[config.mk]
export PLATFORM = ihp-sg13g2
export DESIGN_NAME = gray_frame_buffer
export DESIGN_NICKNAME = d
export VERILOG_FILES = /design/src/rtl/gray_frame_buffer.sv
export SDC_FILE = /design/constraint.sdc
export NUM_CORES = 1
export LEC_CHECK = 0
export ABC_AREA = 1
export BUFFER_PORTS_ARGS = -buffer_cell sg13g2_buf_4
export CAP_MARGIN = 20
export CORE_MARGIN = 22
export CORE_UTILIZATION = 52
export CTS_CLUSTER_SIZE = 6
export DETAILED_ROUTE_END_ITERATION = 7
export PLACE_DENSITY_LB_ADDON = 0.25
export SYNTH_ARGS = -nofsm -noshare
export SYNTH_HDL_FRONTEND = slang
export SYNTH_SLANG_ARGS = --single-unit
[constraint.sdc]
create_clock -name clk -period 0.8 [get_ports clk]
set_input_delay 0.12 -clock clk [delete_from_list [all_inputs] [get_ports clk]]
set_output_delay 0.12 -clock clk [all_outputs]
set_load 0.005 [all_outputs]
[src/rtl/gray_frame_buffer.sv]
// Single-frame grayscale buffer: captures N*M bytes from the grayscale stage,
// then streams them out in capture order, one byte per downstream request.
module gray_frame_buffer #(
  parameter int N = 2,
  parameter int M = 2
) (
  input  logic       clk,
  input  logic       rst,
  input  logic       GB_enable,
  input  logic       GS_valid,
  input  logic [7:0] Din,
  input  logic       rd_req,
  output logic [7:0] Dout,
  output logic       GB_valid,
  output logic       full,
  output logic       GB_done,
  output logic       overflow
);
  localparam int F  = N * M;
  localparam int AW = (F > 1) ? $clog2(F) : 1;
  localparam logic [AW-1:0] LAST = AW'(F - 1);
  localparam logic [AW-1:0] ONE  = AW'(1);
  localparam logic [AW-1:0] ZERO = AW'(0);

  typedef enum logic [1:0] {
    IDLE  = 2'd0,
    WRITE = 2'd1,
    READY = 2'd2,
    READ  = 2'd3
  } state_t;

  state_t        state_q, state_d;
  logic [AW-1:0] wp_q, wp_d;
  logic [AW-1:0] rp_q, rp_d;
  logic [7:0]    dout_q, dout_d;
  logic          gb_valid_q, gb_valid_d;
  logic          full_q, full_d;
  logic          gb_done_q, gb_done_d;
  logic          overflow_q, overflow_d;
  logic          mem_we_s;
  logic [7:0]    mem [F];

  // Next-state, pointer and output computation for the capture/readout controller.
  always_comb begin
    state_d    = state_q;
    wp_d       = wp_q;
    rp_d       = rp_q;
    dout_d     = dout_q;
    gb_valid_d = 1'b0;
    gb_done_d  = 1'b0;
    overflow_d = overflow_q;
    mem_we_s   = 1'b0;
    case (state_q)
      IDLE: begin
        rp_d = ZERO;
        if (GB_enable) begin
          // A byte arriving with the enable edge is already part of the frame.
          state_d = WRITE;
          if (GS_valid) begin
            mem_we_s = 1'b1;
            wp_d     = ONE;
          end else begin
            wp_d = ZERO;
          end
        end else begin
          state_d = IDLE;
          wp_d    = ZERO;
        end
      end
      WRITE: begin
        if (!GB_enable) begin
          state_d = IDLE;
          wp_d    = ZERO;
          rp_d    = ZERO;
        end else if (GS_valid) begin
          mem_we_s = 1'b1;
          if (wp_q == LAST) begin
            state_d = READY;
            wp_d    = ZERO;
          end else begin
            wp_d = wp_q + ONE;
          end
        end else begin
          wp_d = wp_q;
        end
      end
      READY, READ: begin
        // Bytes arriving while a frame is held are dropped and flagged.
        overflow_d = overflow_q | GS_valid;
        if (!GB_enable) begin
          state_d = IDLE;
          wp_d    = ZERO;
          rp_d    = ZERO;
        end else if (rd_req) begin
          dout_d     = mem[rp_q];
          gb_valid_d = 1'b1;
          if (rp_q == LAST) begin
            state_d   = IDLE;
            rp_d      = ZERO;
            gb_done_d = 1'b1;
          end else begin
            state_d = READ;
            rp_d    = rp_q + ONE;
          end
        end else begin
          state_d = state_q;
        end
      end
      default: begin
        state_d = IDLE;
        wp_d    = ZERO;
        rp_d    = ZERO;
      end
    endcase
    full_d = (state_d == READY) || (state_d == READ);
  end

  // Controller state and registered outputs.
  always_ff @(posedge clk or posedge rst) begin
    if (rst) begin
      state_q    <= IDLE;
      wp_q       <= ZERO;
      rp_q       <= ZERO;
      dout_q     <= 8'h00;
      gb_valid_q <= 1'b0;
      full_q     <= 1'b0;
      gb_done_q  <= 1'b0;
      overflow_q <= 1'b0;
    end else begin
      state_q    <= state_d;
      wp_q       <= wp_d;
      rp_q       <= rp_d;
      dout_q     <= dout_d;
      gb_valid_q <= gb_valid_d;
      full_q     <= full_d;
      gb_done_q  <= gb_done_d;
      overflow_q <= overflow_d;
    end
  end

  // Frame storage; contents are only meaningful once a frame has been captured.
  always_ff @(posedge clk) begin
    if (mem_we_s) begin
      mem[wp_q] <= Din;
    end
  end

  assign Dout     = dout_q;
  assign GB_valid = gb_valid_q;
  assign full     = full_q;
  assign GB_done  = gb_done_q;
  assign overflow = overflow_q;
endmodule

-- Yosys cells after proc, flatten, opt, wreduce, memory -nomap -nowiden
Memory sizes are Yosys's and may differ from the RTL's. A register that Yosys moved wholly into a read port is not among the register bits.
Cells that the tools add are included.
- add/subtract/negate cells: 2
- equal/unequal tests: 11
- multiplexer cells: 31
- bitwise logic cells: 1
- reduce and logical (&&, ||, !) cells: 7
- operator list (cell ; number):
    $mux W2 ; 14
    $pmux W2 S3 ; 3
    $mux W1 ; 14
    $eq A2 B2 Y1 const B ; 6
    $ne A3 B3 Y1 const B ; 2
    $add A2 B1 Y2 const B ; 2
    $ne A2 B2 Y1 const B ; 2
    $reduce_and A2 Y1 ; 2
    $reduce_or A2 Y1 ; 2
    $reduce_and A3 Y1 ; 1
    $eq A2 B1 Y1 const B ; 1
    $logic_not A2 Y1 ; 1
    $logic_or A1 B1 Y1 ; 1
    $or A1 B1 Y1 ; 1
- flip-flop bits (word level): 10
- RAM bits: 32
- input bits: 13
- output and inout port bits: 12
- memories kept: 1
- memories (memory ; depth ; bits a word ; read ports ; clocked after memory_dff ; write ports ; RTL line ; RTL):
    mem ; 4 ; 8 ; 1 ; 1 ; 1 ; 41 ; logic [7:0] mem [F];

-- Depth between registers and ports, before layout
Gate-level depths: netlist of run 1.
- depth in word-level cells: 7
- gate-level depth with buffers: 7
- depth with buffers taken out: 6

-- Worst setup path after synthesis of run 1
OpenSTA, ideal clock, no wires.
- kind: register to register
- start: register full (netlist name)
- end: memory mem[2][5]
- setup time: 120 ps
- arrival time: 728 ps
- setup slack: -48 ps
- cell stages (with the launch flop): 7
- path buffers: 1
- cells stage by stage: dfrbpq_1 > nor2_2 > nand2_2 > nor2_2 > buf_8 > nor2_2 > a21oi_2
- RTL lines (item ; RTL line):
    end, declared ; 41

==> qor.csv, run 1 <==
metric,value,unit
number_of_cells_on_the_worst_hold_path,3,
clock_tree_root_buffer_cell,sg13g2_buf_4,
cts.clk_slew.worst_paths,50,ps
die-area,17900,µm²
dpl.hpwl,6000,µm
tapCellCount,0,
count_of_placed_standard_cells_including_taps,348,
detail_route.drc_violations,0,
vias_per_cell,5.36,
drv_fanout,0,
die_height,134,µm
gp_congestion,0.479,
antenna_found_initial,0,
finalInstanceArea,5600,µm²
worstSetupEndpointType,flip-flop,
grt_setup_unrepaired,yes,
min_period_over_period,114,%
number_of_global_route_vias_before_repair,2028,
fin_total_pwr,5.93,mW
finalMaxSlewViolations,0,
synth_sequential_area_ratio,57.5,%
total_congestion_overflow,0,
yosysTopAreaCell,sg13g2_dfrbpq_1,
place.port_buffers,24,
yosys_warnings,1,
die_extent_in_x,134,µm
grt_first_pass_wirelength,12700,µm
vias,1994,
global_routing_s_busiest_layer,Metal2,
min_period,909,ps
power.density_cell_area,1060,nW/µm²
placement.cell_area,5090,µm²
cp_data_required_time,900,ps
finalNetCount,380,
achievable-frequency,1100,MHz
arrival,1010,ps
cts_max_path_buffers,2,
crit_type,reg -> reg,
storage_cell_area,2410,µm²
n_antenna_cell,0,
report.final.hold_viol_count,0,
place_ws,-106,ps
yosysUniqueCellTypes,22,
final_cell_count_no_fill,372,
initial_core_util,53.8,%
final_layout_size_suffix_gt1_share,32.3,%
holdPathEnd,mem[2][6],
max_cap_violations,0,
timing.clock.skew,6.09,ps
worstPathMaxFanout,8,
cts_made_buffers,9,
worst-slew-pin-transition,165,ps
synth_area_leaders,"sg13g2_dfrbpq_1 57%, sg13g2_nor2_1 9.9%, sg13g2_nand2_1 6.8%, sg13g2_nand3_1 4.8%, sg13g2_o21ai_1 4.6%",
final.setup.worst_slack,-109,ps
clock_latency,230,ps
timing.critical_path.from_type,flip-flop,
syn-cell-area,4180,µm²
register_to_register_setup_slack,-110,ps
detail_route.wl_per_cell,21.6,µm
dominantRegCellSynth,sg13g2_dfrbpq_1,
slew-limit-headroom,93.4,%
postSynthRegisterBits,49,
min-delay-path-class,in -> reg,
multi_input_area,1670,µm²
grt_util_metal4,0,%
synth_area_per_cell,15.9,µm²
static-leakage-power,180,nW
drt_first_pass_iters,5,
setup_viol,45,
fp.coreArea,7760,µm²
ant_nets,0,
grt_util_metal2,17.0,%
top_level_ports,25,
crit-reg2reg-capture,mem[0][5],
fillers,344,
cts_h_tree_depth,3,
tritoncts,done,
failed_checks,setup timing,
r2r_start,full,
groute.usage.overall,6.46,%
syn_inst,262,
fin_util,72.2,%
detail_route.iter0.violations,151,
vdd_drop_max,10500,µV
global_route.usage.metal3,9.77,%
area_delta_synth_final,34.1,%
detail_route.wirelength,8020,µm
cts.sinks,49,
worst-r2r-cell-count,5,
grt_max_degree,9,
status,"finished, violations left",
rows,23,
synth_top_area_share,57.5,%
hold_start,Din[6],
metal layers:
layer	vias up	wire (µm)
Metal3	55	3450
Metal4	0	224
Metal2	871	4340
Metal1	1068	-
Metal5	-	0
cell usage after synthesis, types with 4 or more instances:
library cell	number
sg13g2_nor2_1	57
sg13g2_dfrbpq_1	49
sg13g2_nand2_1	39
sg13g2_nand3_1	22
sg13g2_o21ai_1	21
sg13g2_inv_1	19
sg13g2_a21oi_1	13
sg13g2_nor3_1	10
sg13g2_nor2_2	7
sg13g2_buf_2	6
sg13g2_a21oi_2	4
report_power, final:
group          total, mW  switching [mW]  internal, mW
clock               1.00           0.559         0.441
combinational      0.757           0.371         0.385
sequential          4.17           0.219          3.95
total               5.93            1.15          4.78
how the worst max path moves through the flow:
stage,from,end,slack (ps),cells past startpoint
4_1_cts,full,mem[0][5],-80,5
2_1_floorplan,full,mem[2][5],-30,6
5_1_grt,full,mem[0][5],-160,5
6_report,full,mem[0][5],-110,5
3_5_place_dp,GB_enable,mem[2][3],-110,8
3_3_place_gp,GB_enable,mem[0][5],-70,7
through the flow:
stage	setup TNS, ps	hold slack (ps)
2_1_floorplan	-239	243
3_3_place_gp	-1590	276
3_5_place_dp	-2160	281
4_1_cts	-1880	123
5_1_grt	-4890	118
6_report	-2540	125
state kept, by name, summed over array words and instances, names as in the netlist:
signal / cells
rp_q: 2
overflow: 1
Dout: 8
GB_done: 1
state_q: 1
wp_q: 2
mem: 32
GB_valid: 1
full: 1
layout by cell type, fill, tap and decap left out:
master,n
sg13g2_dfrbpq_1,44
sg13g2_buf_4,42
sg13g2_nor2_1,39
sg13g2_nand2_1,34
sg13g2_tiehi,32
sg13g2_nor2_2,25
sg13g2_inv_1,23
sg13g2_nand3_1,22
sg13g2_buf_1,22
sg13g2_o21ai_1,21
sg13g2_a21oi_2,15
sg13g2_buf_8,13
sg13g2_nor3_1,10
sg13g2_nand2_2,7
sg13g2_buf_2,6
sg13g2_dfrbpq_2,5
sg13g2_nor2b_2,3
sg13g2_inv_4,2
sg13g2_inv_2,2
sg13g2_a21oi_1,2
sg13g2_a21o_1,1
sg13g2_nand3b_1,1
sg13g2_nand2b_1,1
cell type report:
class / count / share of cell area [%]
clock inverter: 7 / 0.680
timing repair buffer: 74 / 17.8
inverter: 20 / 2.20
multi-input combinational: 181 / 29.8
clock buffer: 9 / 2.33
sequential: 49 / 43.0
tie: 32 / 4.15
repair_timing:
item / 4_1_cts / 5_1_grt
hold buffers: 0 / 0
setup buffers: 3 / 6
gates cloned: 0 / 0
gates resized for setup: 35 / 26
pin swaps: 6 / 18
setup endpoints to repair: 46 / 48
worst max-delay path, cell delays in order (launching register included):
cell             delay (ps)
sg13g2_dfrbpq_2         210
sg13g2_nor2_2            90
sg13g2_buf_2            100
sg13g2_nand3_1          120
sg13g2_buf_4            140
sg13g2_o21ai_1          110
logic make-up (layout without fill, tap and decap cells):
family | count (synthesis) | in the layout | share of synthesized area [%]
AO/OA/AOI/OAI | 39 | 39 | 9.08
buffers and inverters | 31 | 110 | 6.04
flip-flops | 49 | 49 | 57.5
other | 1 | 32 | 0.174
AND/OR/NAND/NOR | 142 | 142 | 27.2
Power figures use the tool's default switching activity.
==> run 2: changes to the inputs <==
- CORE_UTILIZATION: 52 -> 57
- clock period: 0.8 -> 0.93 ns (I/O delays scaled with it)
==> qor.csv, run 2 (synthesized netlist as in run 1, its figures left out) <==
metric,value,unit,change
cts_h_tree_depth,3,,unchanged
cts_max_path_buffers,2,,unchanged
drv_fanout,0,,unchanged
number_of_global_route_vias_before_repair,1849,,-8.8%
timing.critical_path.from_type,flip-flop,,
cts.clk_slew.worst_paths,50,ps,about the same
cp_data_required_time,1030,ps,+130 ps
drt_first_pass_iters,4,,-1
critical_path_cell_count,4,,-1
cts_made_buffers,9,,unchanged
clock_latency,230,ps,about the same
grt_setup_unrepaired,yes,,
finalMaxSlewViolations,0,,unchanged
crit-reg2reg-capture,mem[0][0],,
grt_max_degree,9,,unchanged
top_level_ports,25,,unchanged
fp.coreArea,7110,µm²,-8.5%
vias_per_cell,5.24,,-2.2%
critical-path-max-stage-delay,210,ps,about the same
place.port_buffers,24,,unchanged
setup_viol,0,,-100%
achievable-frequency,1170,MHz,+6.1%
min_period,857,ps,-52.4 ps
power.density_cell_area,969,nW/µm²,-8.4%
vdd_drop_max,7160,µV,-32%
mostFrequentLayoutCell,sg13g2_nor2_1,,
critical_path.cell_chain,nor2_2 > nand3_1 > buf_2 > o21ai_1,,
arrival,950,ps,-60 ps
cp.buffers_inverters,1,,-1
tapCellCount,0,,unchanged
grt_first_pass_wirelength,11100,µm,-12%
fin_util,71.7,%,-0.51 points
slew-limit-headroom,92.9,%,-0.56 points
cts.sinks,49,,unchanged
crit_type,reg -> reg,,
largest_register,mem,,
clock_tree_root_buffer_cell,sg13g2_buf_4,,
detail_route.wl_per_cell,19.8,µm,-8.4%
min_period_over_period,92.1,%,-22 points
final_layout_size_suffix_gt1_share,20.1,%,-12 points
critical-path-slowest-cell,sg13g2_dfrbpq_2,,
groute.usage.overall,5.85,%,-0.61 points
mostFrequentLayoutCells,"55 x sg13g2_nor2_1, 44 x sg13g2_dfrbpq_1, 39 x sg13g2_nand2_1",,
largest_reg_flops,32,,unchanged
n_antenna_cell,0,,unchanged
fillers,345,,+0.29%
finalNetCount,361,,-5.0%
vias,1850,,-7.2%
r2r_start,full,,
cp-startpoint,full,,
finalHoldWorstSlack,126,ps,+0.297 ps
area_delta_synth_final,21.9,%,
worst_path_dominant_cell_family,simple AND/OR/NAND/NOR gates,,
die_height,130,µm,-3.0%
timing.clock.skew,4.86,ps,-1.23 ps
worst-r2r-cell-count,4,,-1
detail_route.iter0.violations,85,,-44%
detail_route.drc_violations,0,,unchanged
crit_end,mem[0][0],,
detail_route.wirelength,6970,µm,-13%
worstSetupEndpointType,flip-flop,,
die_extent_in_x,130,µm,-3.0%
ant_nets,0,,unchanged
static-leakage-power,152,nW,-15%
antenna_found_initial,0,,unchanged
tritoncts,done,,
max_cap_violations,0,,unchanged
gp_congestion,0.498,,+4.0%
report.final.hold_viol_count,0,,unchanged
rows,22,,-4.3%
worstPathMaxFanout,7,,-1
dpl.hpwl,5410,µm,-9.8%
cts_hold_repair_buffers,0,,unchanged
die-area,16800,µm²,-5.9%
register_to_register_setup_slack,70,ps,+180 ps
total_congestion_overflow,0,,unchanged
initial_core_util,58.8,%,+5.0 points
min-delay-path-class,in -> reg,,
worst-slew-pin-transition,179,ps,+14.1 ps
status,"complete, no violations",,
-- run 2: worst min-delay path, delay by kind of cell --
kind / cells / cell delay (ps)
buf+inv: 2 / 120
compound gates: 1 / 70
-- run 2: final cells by class --
type | count | area, µm² | share of cell area [%]
clock buffers | 9 | 131 | 2.57
repair buffers | 55 | 642 | 12.6
inverters | 20 | 114 | 2.25
clock inverters | 7 | 38.1 | 0.748
flip-flops and latches | 49 | 2410 | 47.3
tie cells | 32 | 232 | 4.56
multi-input cells | 181 | 1520 | 29.9
-- run 2: worst min path at each step --
| stage | end | from | depth (start not counted) |
|---|---|---|---|
| 3_3_place_gp | overflow | overflow | 1 |
| 5_1_grt | overflow | GS_valid | 2 |
| 3_5_place_dp | mem[3][4] | mem[3][4] | 2 |
| 4_1_cts | full | GS_valid | 3 |
| 2_1_floorplan | full | GS_valid | 2 |
| 6_report | mem[2][7] | Din[7] | 3 |
-- run 2: what timing repair did --
| item | CTS | global route |
|---|---|---|
| setup endpoints to repair | 0 | 42 |
| hold endpoints to repair | 0 | 0 |
| setup buffers | 0 | 5 |
| gates resized for setup | 0 | 17 |
-- run 2: routing by layer --
metal | vias to the layer above | GRT usage (%) | wire length, µm
Metal1 | 1028 | - | -
Metal2 | 784 | 15.1 | 3650
Metal3 | 38 | 8.99 | 3020
Metal4 | 0 | 0.109 | 300
Metal5 | - | 0 | 0
-- run 2: power breakdown --
group	switching (mW)	total [mW]	internal (mW)
sequential	0.156	3.56	3.40
combinational	0.271	0.535	0.264
clock	0.464	0.844	0.379
-- run 2: per-stage QoR --
step | setup TNS [ps] | cell area (µm²) | worst slack [ps] | instances | total power [mW]
after floorplan | 0 | 4400 | 81.7 | 293 | 3.89
after global placement | 0 | 4850 | 37.9 | 332 | 4.08
after global routing | -17.4 | 5090 | -10.7 | 353 | 5.14
final | 0 | 5090 | 73.2 | 353 | 4.93
after detailed placement | 0 | 4850 | 21.2 | 332 | 4.11
after CTS | 0 | 5020 | 6.46 | 348 | 4.95
==> run 3: changes to the inputs <==
- ABC_AREA: 1 -> default
==> qor.csv, run 3 <==
metric,value,unit,change
status,"complete, no violations",,
static-leakage-power,143,nW,-6.4%
postSynthRegisterBits,49,,unchanged
arrival,1010,ps,+60 ps
setup_viol,0,,unchanged
cts.sinks,49,,unchanged
syn-cell-area,3940,µm²,-5.7%
crit-reg2reg-capture,GB_done,,
crit_type,reg -> reg,,
antenna_found_initial,0,,unchanged
synth_area_leaders,"sg13g2_dfrbpq_1 61%, sg13g2_mux2_1 19%, sg13g2_mux4_1 7.7%, sg13g2_a21oi_1 1.4%, sg13g2_nand3_1 1.2%",,
cts.clk_slew.worst_paths,50,ps,about the same
register_to_register_setup_slack,40,ps,-40 ps
min_period,894,ps,+37.5 ps
fp.coreArea,6590,µm²,-7.2%
rows,21,,-4.5%
max_cap_violations,0,,unchanged
number_of_cells_on_the_worst_hold_path,2,,-1
n_antenna_cell,0,,unchanged
grt_max_degree,9,,unchanged
clock_tree_root_buffer_cell,sg13g2_buf_4,,
number_of_global_route_vias_before_repair,1480,,-20%
min-delay-path-class,in -> reg,,
largest_register,mem,,
total_congestion_overflow,0,,unchanged
tritoncts,done,,
cts_h_tree_depth,3,,unchanged
synth_top_area_share,60.9,%,+3.5 points
final_layout_size_suffix_gt1_share,24.2,%,+4.1 points
die-area,16200,µm²,-3.8%
mostFrequentLayoutCells,"46 x sg13g2_dfrbpq_1, 41 x sg13g2_mux2_1, 34 x sg13g2_buf_4",,
drt_first_pass_iters,4,,unchanged
vias_per_cell,5.93,,+13%
area_delta_synth_final,23.3,%,
mostFrequentLayoutCell,sg13g2_dfrbpq_1,,
dpl.hpwl,4590,µm,-15%
holdPathEnd,mem[0][7],,
cts_max_path_buffers,2,,unchanged
grt_first_pass_wirelength,9680,µm,-13%
clock_latency,230,ps,about the same
finalHoldWorstSlack,108,ps,-17.7 ps
commonest_cells_in_the_netlist,"49 x sg13g2_dfrbpq_1, 41 x sg13g2_mux2_1, 8 x sg13g2_mux4_1",,
worstSetupEndpointType,flip-flop,,
die_height,127,µm,-1.9%
finalNetCount,239,,-34%
timing.clock.skew,6.09,ps,+1.23 ps
detail_route.wirelength,6090,µm,-13%
hold_start,Din[7],,
place.port_buffers,24,,unchanged
cts_made_buffers,9,,unchanged
power.density_cell_area,903,nW/µm²,-6.9%
worstPathMaxFanout,7,,unchanged
place_ws,24.9,ps,+3.71 ps
detail_route.wl_per_cell,26.3,µm,+33%
report.final.hold_viol_count,0,,unchanged
die_extent_in_x,127,µm,-1.9%
synth_area_per_cell,26.6,µm²,+67%
synth_sequential_area_ratio,60.9,%,+3.5 points
vias,1370,,-26%
yosysTopAreaCell,sg13g2_dfrbpq_1,,
drv_fanout,0,,unchanged
worst-slew-pin-transition,148,ps,-30.5 ps
slew-limit-headroom,94.1,%,+1.2 points
cts_hold_repair_buffers,0,,unchanged
fin_util,73.7,%,+2.0 points
tapCellCount,0,,unchanged
largest_reg_flops,32,,unchanged
achievable-frequency,1120,MHz,-4.2%
worst-r2r-cell-count,5,,+1
yosys_warnings,1,,unchanged
finalMaxSlewViolations,0,,unchanged
ant_nets,0,,unchanged
groute.usage.overall,5.56,%,-0.30 points
vdd_drop_max,6250,µV,-13%
dominantRegCellSynth,sg13g2_dfrbpq_1,,
grt_setup_unrepaired,yes,,
syn_inst,148,,-44%
top_level_ports,25,,unchanged
gp_congestion,0.477,,-4.3%
most_common_cell_in_the_netlist,sg13g2_dfrbpq_1,,
r2r_start,full,,
min_period_over_period,96.2,%,+4.0 points
detail_route.iter0.violations,67,,-21%
final.setup.worst_slack,35.7,ps,-37.5 ps
yosysUniqueCellTypes,27,,+23%
timing.critical_path.from_type,flip-flop,,
cp_data_required_time,1050,ps,+20 ps
initial_core_util,59.8,%,+0.97 points
detail_route.drc_violations,0,,unchanged
## run 3: changes by cell type after synthesis, moves of 7 or more
cell / delta
sg13g2_mux2_1: +41
sg13g2_inv_1: -16
sg13g2_nor3_1: -10
sg13g2_o21ai_1: -17
sg13g2_nand2_1: -33
sg13g2_nor2_1: -56
sg13g2_nand3_1: -17
sg13g2_mux4_1: +8
sg13g2_a21oi_1: -7
## run 3: cell families after synthesis
family / synth area share, %
multiplexers: 26.6
flip-flops: 60.9
AND/OR/NAND/NOR: 7.32
AO/OA/AOI/OAI: 2.90
buffers and inverters: 2.03
other: 0.184
## run 3: where the power goes
| group | internal (mW) | switching [mW] |
|---|---|---|
| sequential | 3.14 | 0.0843 |
| combinational | 0.216 | 0.105 |
| clock | 0.379 | 0.456 |
| total | 3.74 | 0.645 |
## run 3: worst max path at each step
| stage | cells after the start | start | slack, ps | endpoint |
|---|---|---|---|---|
| floorplan | 3 | wp_q[1] | -20 | mem[2][0] |
| global placement | 5 | wp_q[1] | 40 | mem[3][3] |
| detailed placement | 5 | full | 20 | GB_done |
| CTS | 5 | wp_q[1] | 7 | mem[3][1] |
| global route | 5 | full | -20 | GB_done |
| finish | 5 | full | 40 | GB_done |
## run 3: layout make-up
type | instances | area [µm²]
flip-flops and latches | 49 | 2410
fillers | 273 | 1730
multi-input cells | 89 | 1450
repair buffers | 42 | 582
tie cells | 32 | 232
clock buffers | 9 | 131
clock inverters | 7 | 38.1
inverters | 3 | 16.3
## run 3: per-stage QoR
step                      TNS, ps  cells  instance area [µm²]  total power, mW
after detailed placement        0    213                 4660             3.58
final                           0    231                 4860             4.38
after floorplan              -154    179                 4170             3.46
after global routing        -21.3    231                 4860             4.52
after CTS                       0    229                 4830             4.40
after global placement          0    213                 4660             3.57
## run 3: worst max-delay path, stage by stage (launching register included)
cell and delay, ps:
sg13g2_dfrbpq_2 220, sg13g2_buf_2 130, sg13g2_nand3_1 150, sg13g2_buf_4 140, sg13g2_inv_1 40, sg13g2_and3_1 110
## run 3: timing repair
item,4_1_cts,5_1_grt
gates resized for setup,0,3
setup buffers,0,2
endpoints found under the setup margin,0,27
## run 3: routing by layer
metal,track usage [%],wire length [µm],vias up
Metal1,-,-,722
Metal2,14.4,3270,616
Metal3,8.29,2600,32
Metal4,0.354,216,0
Metal5,0,0,-
